`src/rtl/conv_window_valid_gen.sv`:
```
// conv_window_valid_gen
//   Tracks the raster position of a pixel stream over an IMG_WIDTH x IMG_HEIGHT
//   frame. It flags every pixel that ends a complete KERNEL x KERNEL window
//   aligned to STRIDE. For each such window it reports the output-map
//   coordinate, plus end-of-line and end-of-frame strobes.
//
//   Stream contract: the stream has no back-pressure. A high Data_In accepts
//   exactly one pixel on that clock edge. A low Data_In is a gap of any
//   length, and all position state holds through it. Every output is
//   registered and follows the accepting edge by one cycle.
//
//   Ports:
//     clk        clock
//     rst        synchronous active-low reset
//     Data_In    pixel-valid strobe
//     Data_Out   window valid (one-cycle pulse per window)
//     out_col    output-map column of the current Data_Out
//     out_row    output-map row of the current Data_Out
//     line_done  pulse with the last window of an output row
//     frame_done pulse after the last pixel of the frame is accepted
//
//   Optional (macro CONV_SOF_SYNC_EN):
//     sof        start-of-frame marker, qualified by Data_In
//     sof_err    pulse when sof arrived at a pixel other than (0,0)
module conv_window_valid_gen #(
   parameter int IMG_WIDTH  = 220,
   parameter int IMG_HEIGHT = 220,
   parameter int KERNEL     = 3,
   parameter int STRIDE     = 1,
   localparam int CW = (IMG_WIDTH  > 1) ? $clog2(IMG_WIDTH)  : 1,
   localparam int RW = (IMG_HEIGHT > 1) ? $clog2(IMG_HEIGHT) : 1
) (
   input  logic          clk,
   input  logic          rst,
   input  logic          Data_In,
`ifdef CONV_SOF_SYNC_EN
   input  logic          sof,
   output logic          sof_err,
`endif
   output logic          Data_Out,
   output logic [CW-1:0] out_col,
   output logic [RW-1:0] out_row,
   output logic          line_done,
   output logic          frame_done
);

   localparam int PW = (STRIDE > 1) ? $clog2(STRIDE) : 1;
   localparam int OW = (IMG_WIDTH - KERNEL) / STRIDE + 1;

   localparam logic [CW-1:0] COL_LAST  = CW'(IMG_WIDTH - 1);
   localparam logic [RW-1:0] ROW_LAST  = RW'(IMG_HEIGHT - 1);
   localparam logic [CW-1:0] COL_K1    = CW'(KERNEL - 1);
   localparam logic [RW-1:0] ROW_K1    = RW'(KERNEL - 1);
   localparam logic [CW-1:0] OCOL_LAST = CW'(OW - 1);
   localparam logic [PW-1:0] PH_LAST   = PW'(STRIDE - 1);

   // Position of the next pixel, stride phases and next output coordinate.
   logic [CW-1:0] col;
   logic [RW-1:0] row;
   logic [PW-1:0] cph;
   logic [PW-1:0] rph;
   logic [CW-1:0] ocol;
   logic [RW-1:0] orow;

   // Effective state seen by the current pixel. A start-of-frame marker
   // replaces it with the frame origin before the hit is evaluated.
   logic [CW-1:0] c;
   logic [RW-1:0] r;
   logic [PW-1:0] cp;
   logic [PW-1:0] rp;
   logic [CW-1:0] oc;
   logic [RW-1:0] orr;
   logic          hit;
   logic          last_hit;
   logic          eol;
   logic          eof;

   always_comb begin
      c   = col;
      r   = row;
      cp  = cph;
      rp  = rph;
      oc  = ocol;
      orr = orow;
`ifdef CONV_SOF_SYNC_EN
      if (sof) begin
         c   = '0;
         r   = '0;
         cp  = '0;
         rp  = '0;
         oc  = '0;
         orr = '0;
      end
`endif
      hit      = (c >= COL_K1) && (r >= ROW_K1) && (cp == '0) && (rp == '0);
      last_hit = hit && (oc == OCOL_LAST);
      eol      = (c == COL_LAST);
      eof      = eol && (r == ROW_LAST);
   end

   always_ff @(posedge clk) begin
      if (!rst) begin
         col        <= '0;
         row        <= '0;
         cph        <= '0;
         rph        <= '0;
         ocol       <= '0;
         orow       <= '0;
         out_col    <= '0;
         out_row    <= '0;
         Data_Out   <= 1'b0;
         line_done  <= 1'b0;
         frame_done <= 1'b0;
`ifdef CONV_SOF_SYNC_EN
         sof_err    <= 1'b0;
`endif
      end else begin
         Data_Out   <= 1'b0;
         line_done  <= 1'b0;
         frame_done <= 1'b0;
`ifdef CONV_SOF_SYNC_EN
         sof_err    <= 1'b0;
`endif
         if (Data_In) begin
`ifdef CONV_SOF_SYNC_EN
            sof_err <= sof && !((col == '0) && (row == '0));
`endif
            if (hit) begin
               Data_Out  <= 1'b1;
               out_col   <= oc;
               out_row   <= orr;
               line_done <= last_hit;
            end

            if (eof) begin
               col        <= '0;
               row        <= '0;
               cph        <= '0;
               rph        <= '0;
               ocol       <= '0;
               orow       <= '0;
               frame_done <= 1'b1;
            end else if (eol) begin
               col  <= '0;
               row  <= r + 1'b1;
               cph  <= '0;
               ocol <= '0;
               // Row phase only starts advancing once the first full
               // window row has been reached.
               if (r < ROW_K1)
                  rph <= '0;
               else
                  rph <= (rp == PH_LAST) ? '0 : rp + 1'b1;
               // Only lines that produced windows advance the output row.
               if ((r >= ROW_K1) && (rp == '0))
                  orow <= orr + 1'b1;
               else
                  orow <= orr;
            end else begin
               col  <= c + 1'b1;
               row  <= r;
               rph  <= rp;
               orow <= orr;
               if (c < COL_K1)
                  cph <= '0;
               else
                  cph <= (cp == PH_LAST) ? '0 : cp + 1'b1;
               if (hit)
                  ocol <= last_hit ? '0 : oc + 1'b1;
               else
                  ocol <= oc;
            end
         end
      end
   end

endmodule
```
`config.mk`:
```
export PLATFORM = asap7
export DESIGN_NAME = conv_window_valid_gen
export DESIGN_NICKNAME = d
export VERILOG_FILES = /design/src/rtl/conv_window_valid_gen.sv
export SDC_FILE = /design/constraint.sdc
export NUM_CORES = 1
export LEC_CHECK = 0
export BUFFER_PORTS_ARGS = -buffer_cell BUFx2_ASAP7_75t_R
export CORE_ASPECT_RATIO = 0.7
export CORE_MARGIN = 1
export CORE_UTILIZATION = 45
export CORNER = TC
export CTS_CLUSTER_SIZE = 20
export DETAILED_ROUTE_END_ITERATION = 10
export GPL_TIMING_DRIVEN = 0
export PLACE_DENSITY_LB_ADDON = 0.12
export SYNTH_ARGS = -nofsm -noshare
export SYNTH_HDL_FRONTEND = slang
export SYNTH_SLANG_ARGS = --single-unit
```
`constraint.sdc`:
```
# times in ps, capacitances in fF
create_clock -name clk -period 400 [get_ports clk]
set_clock_uncertainty 20 [all_clocks]
set_input_delay 60 -clock clk [delete_from_list [all_inputs] [get_ports clk]]
set_output_delay 60 -clock clk [all_outputs]
set_load 5 [all_outputs]
```
==> results of run 1 <==
[state kept, by name, indices dropped and copies added, names as in the netlist]
name,flops
r,8
frame_done,1
Data_Out,1
c,8
out_row,8
orow,8
oc,8
out_col,8
line_done,1
[worst reg2reg max path, delay by kind of cell, from the launching register on]
kind	cells	stage delay (ps)
buffers and inverters	1	28
DFF	1	77
xor gates and xnor gates	1	36
and+or+nand+nor	4	162
[per-stage QoR]
step           cells  cell area (um^2)  util [%]  total power, W
3_5_place_dp     320              36.2      50.6        0.000165
6_report         328              37.3      52.0        0.000253
2_1_floorplan    247              33.2         -        0.000164
4_1_cts          328              37.3      52.0        0.000254
3_3_place_gp     320              36.2      50.6        0.000165
5_1_grt          328              37.3      52.0        0.000259
[placed cells by master (no fill, tap or decap), drive strengths merged]
cell / n
OA31: 1
AND5: 1
AND3: 16
XOR2: 8
OA211: 19
OA21: 5
AND2: 14
BUF: 40
DFFHQN: 51
AO21: 2
INV: 31
OR3: 18
NOR2: 3
AND4: 7
OR4: 9
NAND2: 25
OR5: 4
OR2: 6
AOI21: 1
XNOR2: 3
NOR3: 1
OAI21: 11
[routing by layer]
layer	part of all wire, %	vias up	track usage [%]
M6	0	0	0
M7	0	-	0
M2	48	1125	14.9
M1	-	894	-
M5	1.7	0	1.66
M4	7.2	13	2.22
M3	42	80	9.86
[cell type report]
class                           instances  area [um^2]  share of cell area [%]
Sequential cell                        51         14.9                    39.9
Clock inverter                          1        0.102                   0.274
Tap cell                               52         1.52                    4.07
Inverter                               30         1.31                    3.52
Buffer                                 12         1.01                    2.70
Multi-Input combinational cell        154         16.0                    42.9
Timing Repair Buffer                   21         1.53                    4.11
Clock buffer                            7        0.919                    2.47
[power breakdown]
part	switching, W	internal (W)
sequential	0.000000976	0.000150
combinational	0.00000421	0.00000280
clock	0.0000511	0.0000438
total	0.0000562	0.000197
[cell families (layout without fill, tap and decap cells)]
family	after synthesis	count (layout)	synth area share [%]
AOI/OAI and AO/OA	39	39	13.6
xor gates and xnor gates	11	11	5.32
buffers and inverters	42	71	6.99
DFF	51	51	44.8
and+or+nand+nor	104	104	29.3
[how the worst max path moves through the flow]
stage,startpoint,endpoint
after CTS,c[0]$_SDFFE_PN0P_,orow[2]$_SDFFE_PN0P_
final,c[0]$_SDFFE_PN0P_,orow[2]$_SDFFE_PN0P_
after floorplan,c[0]$_SDFFE_PN0P_,orow[2]$_SDFFE_PN0P_
after global routing,c[0]$_SDFFE_PN0P_,orow[2]$_SDFFE_PN0P_
after detailed placement,Data_In,orow[2]$_SDFFE_PN0P_
after global placement,Data_In,orow[2]$_SDFFE_PN0P_
==> results.py, run 1 <==
metrics = {
    "synthesis": {
        "syn-cell-area_um2": 33.2,
        "ys_warn_count": 1,
        "synthFlopType": "DFFHQNx1",
        "synth_nets": 250,
        "syn_inst": 247,
        "ys_seq_elements": 51,
        "synth_area_leaders": "DFFHQNx1, OA211x2, NAND2x1, OR3x1, INVx1",
        "avgSynthCellArea_um2": 0.134,
        "synth_area_leader_cell": "DFFHQNx1",
        "async_reset_ff_share_pct": 0,
        "ys_types": 25,
        "synth.most_common_cell": "DFFHQNx1",
        "synth.top_cell.area_share_pct": 44.8,
        "netlist_top_cells_count": "DFFHQNx1, INVx1, NAND2x1",
        "synth_seq_area_share_pct": 44.8,
    },
    "place": {
        "place_ws_ps": 69.3,
        "hpwl_um": 390,
        "io_buffers": 21,
        "gp_congestion": 0.546,
    },
    "drt": {
        "drtPass1Iterations": 3,
        "wl_um": 528,
        "ant_nets": 0,
        "wl_m4_um": 38,
        "via_per_inst": 6.44,
        "m2Wirelength_um": 256,
        "route.detailed.drc": 0,
        "vias": 2112,
        "drt-initial-drc-count": 38,
        "wl_m3_um": 223,
        "routedWlPerCell_um": 1.61,
    },
    "die": {
        "die-area_um2": 113,
        "num_io_pins": 22,
        "core_um2": 71.6,
        "row_count": 26,
        "dieHeight_um": 9.18,
        "fp.dieW_um": 12.3,
        "start_util_pct": 46.3,
    },
    "timing": {
        "drv_slew": 0,
        "finalSetupViolations": 0,
        "slew_headroom_pct": 76.2,
        "rsz0062_at_grt": "no",
        "worstMarginPinSlew_ps": 76.0,
        "hold_slack_ps": 17.4,
        "max_freq_mhz": 2990,
        "fin_crit_sh_pct": 83.6,
        "hold_viol": 0,
        "finalWorstSetupSlack_ps": 65.6,
        "finalCriticalPeriod_ps": 334,
        "finalSetupTns_ps": 0,
    },
    "setup_path": {
        "reg2reg_depth": 6,
        "slowest_delay_ps": 77,
        "critical_path.most_common_cell": "OR4x1",
        "crit_path_start_kind": "flip-flop",
        "r2r_setup_slack_ps": 66,
        "cp_num_buf_inv": 1,
        "crit_cells": 6,
        "endpoint_kind": "flip-flop",
        "r2r_end": "orow[2]$_SDFFE_PN0P_",
        "critPathMaxFanout": 10,
        "worstPathCellList": "OR4x1 -> OR4x1 -> BUFx6f -> OR4x1 -> XOR2x2 -> AND2x2",
        "required_ps": 428,
        "critPathTopFamily": "simple AND/OR/NAND/NOR gates",
        "cp_data_arrival_time_ps": 363,
        "rr_startpoint": "c[0]$_SDFFE_PN0P_",
        "path_class": "flip-flop to flip-flop",
        "slowest_stage": "DFFHQNx1",
    },
    "clock_network": {
        "hold_buffers": 0,
        "cts_setup_buffers": 0,
        "ctsRootBufferMaster": "BUFx2",
        "numCtsBuffers": 5,
        "path_clk_slew_ps": 48,
        "h-tree-depth": 2,
        "cts-resized-gates": 0,
        "clk_latency_ps": 60,
        "cts_tree": "done",
        "clockBufferDepth": 2,
        "cts.sinks": 51,
    },
    "global_route": {
        "grt_pass1_vias": 1916,
        "globalRouteOverflowTotal": 0,
        "grt_max_degree": 17,
        "grt_usage_pct": 5.84,
        "grt_pass1_wl_um": 855,
    },
    "min_path": {
        "min_to": "c[0]$_SDFFE_PN0P_",
        "hold_class": "input pin to flip-flop",
        "min_from": "Data_In",
        "hold_depth": 3,
    },
    "layout": {
        "fin_nets": 278,
        "antenna-diode-count": 0,
        "drive_gt1_share_pct": 36.2,
        "nFillCells": 391,
        "syn2layout_area_growth_pct": 12.3,
    },
    "power_and_ir_drop": {
        "peakVddDrop_uv": 2340,
        "p_leak_nw": 36.9,
        "p_per_area_mw_per_mm2": 6790,
    },
    "run_status": {
        "status": "complete, no violations",
    },
    "run": {
        "cap_violations": 0,
    },
}
(Power assumes the default switching activity.)
==> inputs of run 2 (changes only) <==
==> constraint.sdc (replaced) <==
# times in ps, capacitances in fF
create_clock -name clk -period 271 [get_ports clk]
set_clock_uncertainty 20 [all_clocks]
set_input_delay 40.65 -clock clk [delete_from_list [all_inputs] [get_ports clk]]
set_output_delay 40.65 -clock clk [all_outputs]
set_load 5 [all_outputs]
==> results.py, run 2 (synthesized netlist as in run 1, its figures left out) <==
metrics = {
    "timing": {
        "slew_headroom_pct": 76.2,
        "worstMarginPinSlew_ps": 76.0,
        "rsz0062_at_grt": "yes",
        "finalCriticalPeriod_ps": 315,
        "finalSetupTns_ps": -981,
        "hold_slack_ps": 14.5,
        "fin_crit_sh_pct": 116,
        "hold_viol": 0,
        "drv_slew": 0,
        "finalSetupViolations": 42,
        "max_freq_mhz": 3170,
        "finalWorstSetupSlack_ps": -44.5,
    },
    "setup_path": {
        "required_ps": 301,
        "cp_data_arrival_time_ps": 346,
        "critPathMaxFanout": 5,
        "path_class": "flip-flop to flip-flop",
        "crit_path_start_kind": "flip-flop",
        "endpoint_kind": "flip-flop",
        "rr_startpoint": "c[7]$_SDFFE_PN0P_",
        "setup.worst_path.start": "c[7]$_SDFFE_PN0P_",
    },
    "power_and_ir_drop": {
        "switching_power_w": 0.0000852,
        "p_total_w": 0.000378,
        "p_int_w": 0.000292,
        "seqPwrFrac_pct": 58.8,
        "p_leak_nw": 45.7,
        "p_comb_share_pct": 3.7,
        "p_per_area_mw_per_mm2": 9230,
        "switching_share_pct": 22.6,
        "peakVddDrop_uv": 4530,
        "clkPwrFrac_pct": 37.5,
    },
    "place": {
        "dp.cells": 320,
        "io_buffers": 21,
        "gp_congestion": 0.542,
        "hpwl_um": 387,
    },
    "clock_network": {
        "numCtsBuffers": 5,
        "path_clk_slew_ps": 50,
        "h-tree-depth": 2,
        "clockBufferDepth": 2,
        "cts_tree": "done",
        "ctsRootBufferMaster": "BUFx2",
        "clk_latency_ps": 59,
        "cts.sinks": 51,
    },
    "die": {
        "start_util_pct": 46.3,
        "row_count": 26,
        "dieHeight_um": 9.18,
        "core_um2": 71.6,
        "num_io_pins": 22,
        "die-area_um2": 113,
        "fp.dieW_um": 12.3,
    },
    "layout": {
        "antenna-diode-count": 0,
        "multi_input_area_um2": 16.4,
        "final_cell_mix": "DFFHQNx1, BUFx2, INVx1, NAND2x1",
        "syn2layout_area_growth_pct": 23.3,
        "final-seq-area_um2": 14.9,
        "drive_gt1_share_pct": 44.9,
        "finalNonFillerCells": 357,
        "nFillCells": 407,
        "layout_commonest_cell": "DFFHQNx1",
        "fin_nets": 307,
    },
    "drt": {
        "route.detailed.drc": 0,
        "wl_um": 547,
        "ant_nets": 0,
        "via_per_inst": 6.28,
        "drtPass1Iterations": 4,
        "vias": 2242,
        "routedWlPerCell_um": 1.53,
        "drt-initial-drc-count": 62,
    },
    "global_route": {
        "grtUsagem2_pct": 15.4,
        "use_m3_pct": 10.3,
        "grt_max_degree": 17,
        "grt.busiest_layer": "M2",
        "grt_pass1_vias": 1992,
        "grt_usage_pct": 5.97,
        "use_m4_pct": 2.18,
        "globalRouteOverflowTotal": 0,
        "grt_pass1_wl_um": 890,
    },
    "min_path": {
        "hold_class": "input pin to flip-flop",
        "min_from": "rst",
    },
    "run_status": {
        "violations": "negative setup slack",
        "status": "finished, violations left",
    },
    "run": {
        "cap_violations": 0,
    },
}
run 2: changes by cell type in the layout (fill, tap and decap cells not counted), moves of 5 or more:
cell / change
NAND2x2: +5
BUFx3: +15
NAND2x1: -5
BUFx6f: +13
run 2: stage by stage:
| step | cell area (um^2) | util [%] | worst slack [ps] |
|---|---|---|---|
| finish | 40.9 | 57.1 | -44.5 |
| global route | 40.9 | 57.1 | -48.8 |
| floorplan | 33.5 | - | -41.6 |
| global placement | 36.6 | 51.0 | -54.3 |
| detailed placement | 36.6 | 51.0 | -54.5 |
| CTS | 40.1 | 56.0 | -46.4 |
run 2: repair_timing:
action | 4_1_cts | 5_1_grt
hold endpoints to repair | 2 | 0
resized for setup | 13 | 5
setup buffers | 18 | 6
gates cloned | 3 | 0
hold buffers | 2 | 0
setup endpoints to repair | 43 | 43
pin swaps | 9 | 6
run 2: cell type report:
cell class | count | area share (%)
sequential | 51 | 36.4
multi-input combinational | 154 | 40.0
clock inverter | 1 | 0.249
clock buffer | 7 | 2.25
buffer | 12 | 3.24
tap | 52 | 3.71
inverter | 30 | 3.24
timing repair buffer | 50 | 11.0
run 2: power groups by stage:
stage / Clock (W) / Combinational (W) / Sequential (W)
final: 0.000142 / 0.0000138 / 0.000222
after global placement: 0 / 0.0000109 / 0.000233
after CTS: 0.000143 / 0.0000139 / 0.000222
after floorplan: 0 / 0.00000884 / 0.000233
after detailed placement: 0 / 0.0000109 / 0.000233
after global routing: 0.000148 / 0.0000146 / 0.000222
run 2: worst max-delay path: stages, from the launching register on:
cell      delay, ps
DFFHQNx1         69
OR4x1            45
OR4x1            51
BUFx6f           25
OR4x1            42
XOR2x2           35
AND2x2           19
run 2: final timing paths:
kind | end | slack [ps] | cells past startpoint
worst min register to register | orow[7]$_SDFFE_PN0P_ | 38 | 1
worst min-delay path | oc[2]$_SDFFE_PN0P_ | 14 | 4
worst max register to register | orow[2]$_SDFFE_PN0P_ | -44 | 6
worst max-delay path | orow[2]$_SDFFE_PN0P_ | -44 | 6
run 2: metal layers:
layer | part of all wire (%) | vias to the layer above | routed length (um)
M5 | 1.3 | 0 | 7
M6 | 0 | 0 | 0
M3 | 44 | 96 | 238
M2 | 48 | 1182 | 260
M1 | - | 952 | -
M4 | 7.5 | 12 | 41
M7 | 0 | - | 0
==> inputs of run 3 (changes only) <==
--- a/config.mk
+++ b/config.mk
@@ -8,7 +8,7 @@
 export BUFFER_PORTS_ARGS = -buffer_cell BUFx2_ASAP7_75t_R
 export CORE_ASPECT_RATIO = 0.7
 export CORE_MARGIN = 1
-export CORE_UTILIZATION = 45
+export CORE_UTILIZATION = 37
 export CORNER = TC
 export CTS_CLUSTER_SIZE = 20
 export DETAILED_ROUTE_END_ITERATION = 10
==> results.py, run 3 (synthesized netlist as in run 1, its figures left out) <==
metrics = {
    "layout": {
        "syn2layout_area_growth_pct": 22.2,
        "final_cell_mix": "DFFHQNx1, INVx1, BUFx2, NAND2x1, BUFx3",
        "layout_commonest_cell": "DFFHQNx1",
        "design_area_um2": 40.6,
        "final-seq-area_um2": 14.9,
        "drive_gt1_share_pct": 43.0,
        "nFillCells": 460,
        "fin_nets": 307,
        "finalNonFillerCells": 363,
        "antenna-diode-count": 0,
        "multi_input_area_um2": 16.2,
    },
    "setup_path": {
        "reg2reg_depth": 6,
        "r2r_end": "orow[2]$_SDFFE_PN0P_",
        "slowest_stage": "DFFHQNx1",
        "r2r_setup_slack_ps": -38,
        "required_ps": 299,
        "critPathTopFamily": "simple AND/OR/NAND/NOR gates",
        "slowest_delay_ps": 58,
        "rr_startpoint": "c[0]$_SDFFE_PN0P_",
        "cp_num_buf_inv": 1,
        "critPathMaxFanout": 6,
        "cp_data_arrival_time_ps": 337,
        "critical_path.most_common_cell": "OR4x1",
        "crit_path_start_kind": "flip-flop",
        "worstPathCellList": "OR4x1 -> OR4x1 -> BUFx6f -> OR4x1 -> XOR2x2 -> AND2x2",
        "endpoint_kind": "flip-flop",
        "path_class": "flip-flop to flip-flop",
    },
    "drt": {
        "routedWlPerCell_um": 1.68,
        "drt-initial-drc-count": 62,
        "drtPass1Iterations": 3,
        "via_per_inst": 6.25,
        "route.detailed.drc": 0,
        "vias": 2267,
        "wl_um": 609,
        "ant_nets": 0,
    },
    "place": {
        "gp_congestion": 0.508,
        "place_ws_ps": -54.8,
        "hpwl_um": 408,
        "dp.cells": 326,
        "placed_area_um2": 36.7,
        "io_buffers": 21,
    },
    "power_and_ir_drop": {
        "switching_power_w": 0.0000815,
        "p_per_area_mw_per_mm2": 8670,
        "clkPwrFrac_pct": 32.2,
        "p_int_w": 0.000270,
        "seqPwrFrac_pct": 63.3,
        "switching_share_pct": 23.2,
        "peakVddDrop_uv": 4190,
        "p_leak_nw": 44.4,
        "p_comb_share_pct": 4.5,
    },
    "timing": {
        "rsz0062_at_grt": "yes",
        "finalSetupViolations": 46,
        "worstMarginPinSlew_ps": 75.3,
        "finalWorstSetupSlack_ps": -38.2,
        "finalSetupTns_ps": -898,
        "slew_headroom_pct": 76.5,
        "max_freq_mhz": 3230,
        "hold_viol": 0,
        "hold_slack_ps": 3.98,
        "fin_crit_sh_pct": 114,
        "drv_slew": 0,
        "finalCriticalPeriod_ps": 309,
    },
    "global_route": {
        "grt_usage_pct": 5.91,
        "globalRouteOverflowTotal": 0,
        "grt_pass1_vias": 2096,
        "grt_max_degree": 16,
        "grt_pass1_wl_um": 998,
    },
    "clock_network": {
        "numCtsBuffers": 5,
        "cts_tree": "done",
        "ctsRootBufferMaster": "BUFx4",
        "path_clk_slew_ps": 29,
        "cts.sinks": 51,
        "h-tree-depth": 2,
        "hold_buffers": 0,
        "clk_latency_ps": 60,
        "clockBufferDepth": 2,
    },
    "run_status": {
        "violations": "negative setup slack",
        "status": "finished, violations left",
    },
    "die": {
        "num_io_pins": 22,
        "core_um2": 88.4,
        "fp.dieW_um": 13.3,
        "start_util_pct": 37.6,
        "dieHeight_um": 9.92,
        "die-area_um2": 132,
        "row_count": 29,
    },
    "min_path": {
        "min_to": "oc[2]$_SDFFE_PN0P_",
        "min_from": "rst",
        "hold_depth": 3,
        "hold_class": "input pin to flip-flop",
    },
    "run": {
        "cap_violations": 0,
    },
}
run 3: cell count changes in the layout (fill, tap and decap cells not counted), sizes merged:
| cell | before | now |
|---|---|---|
| BUF | 69 | 68 |
| INV | 31 | 32 |
run 3: worst max path at each step:
stage / start / to / slack [ps] / cells after the start
6_report: c[0]$_SDFFE_PN0P_ / orow[2]$_SDFFE_PN0P_ / -38 / 6
2_1_floorplan: c[0]$_SDFFE_PN0P_ / orow[2]$_SDFFE_PN0P_ / -42 / 6
4_1_cts: c[7]$_SDFFE_PN0P_ / orow[2]$_SDFFE_PN0P_ / -37 / 6
3_5_place_dp: c[0]$_SDFFE_PN0P_ / orow[2]$_SDFFE_PN0P_ / -55 / 6
5_1_grt: c[0]$_SDFFE_PN0P_ / orow[2]$_SDFFE_PN0P_ / -43 / 6
3_3_place_gp: c[0]$_SDFFE_PN0P_ / orow[2]$_SDFFE_PN0P_ / -57 / 6
run 3: layer usage:
| metal | up-vias | routed length [um] | GRT usage, % |
|---|---|---|---|
| M6 | 0 | 0 | 0 |
| M1 | 952 | - | - |
| M2 | 1229 | 304 | 15.3 |
| M5 | 0 | 9 | 1.47 |
| M4 | 17 | 38 | 2.46 |
| M7 | - | 0 | 0 |
| M3 | 69 | 256 | 9.89 |
run 3: layout make-up:
type | instances | area share (%)
plain buffers | 11 | 3.09
clock buffers | 6 | 1.44
clock inverters | 2 | 0.359
inverters | 30 | 3.24
multi-input cells | 154 | 39.9
flip-flops and latches | 51 | 36.7
well taps | 58 | 4.17
repair buffers | 51 | 11.1
run 3: power by group through the flow:
stage	registers [W]	clock network (W)	logic (W)
4_1_cts	0.000223	0.000116	0.0000159
5_1_grt	0.000223	0.000123	0.0000165
2_1_floorplan	0.000233	0	0.00000884
3_5_place_dp	0.000233	0	0.0000110
3_3_place_gp	0.000233	0	0.0000109
6_report	0.000223	0.000113	0.0000158
run 3: timing repair:
action,CTS,global route
setup endpoints to repair,43,46
setup buffers,21,5
pin swaps,12,5
gates cloned,4,0
gates resized for setup,15,0
run 3: per-stage QoR:
step | total power [W] | util [%]
finish | 0.000352 | 45.9
floorplan | 0.000242 | -
global placement | 0.000244 | 41.6
global route | 0.000362 | 45.9
detailed placement | 0.000244 | 41.6
CTS | 0.000355 | 45.5
run 3: tightest hold or removal path, delay by kind of cell:
family	cells	cell delay, ps
AO/OA/AOI/OAI	1	19
buffers and inverters	1	19
AND/OR/NAND/NOR	1	21
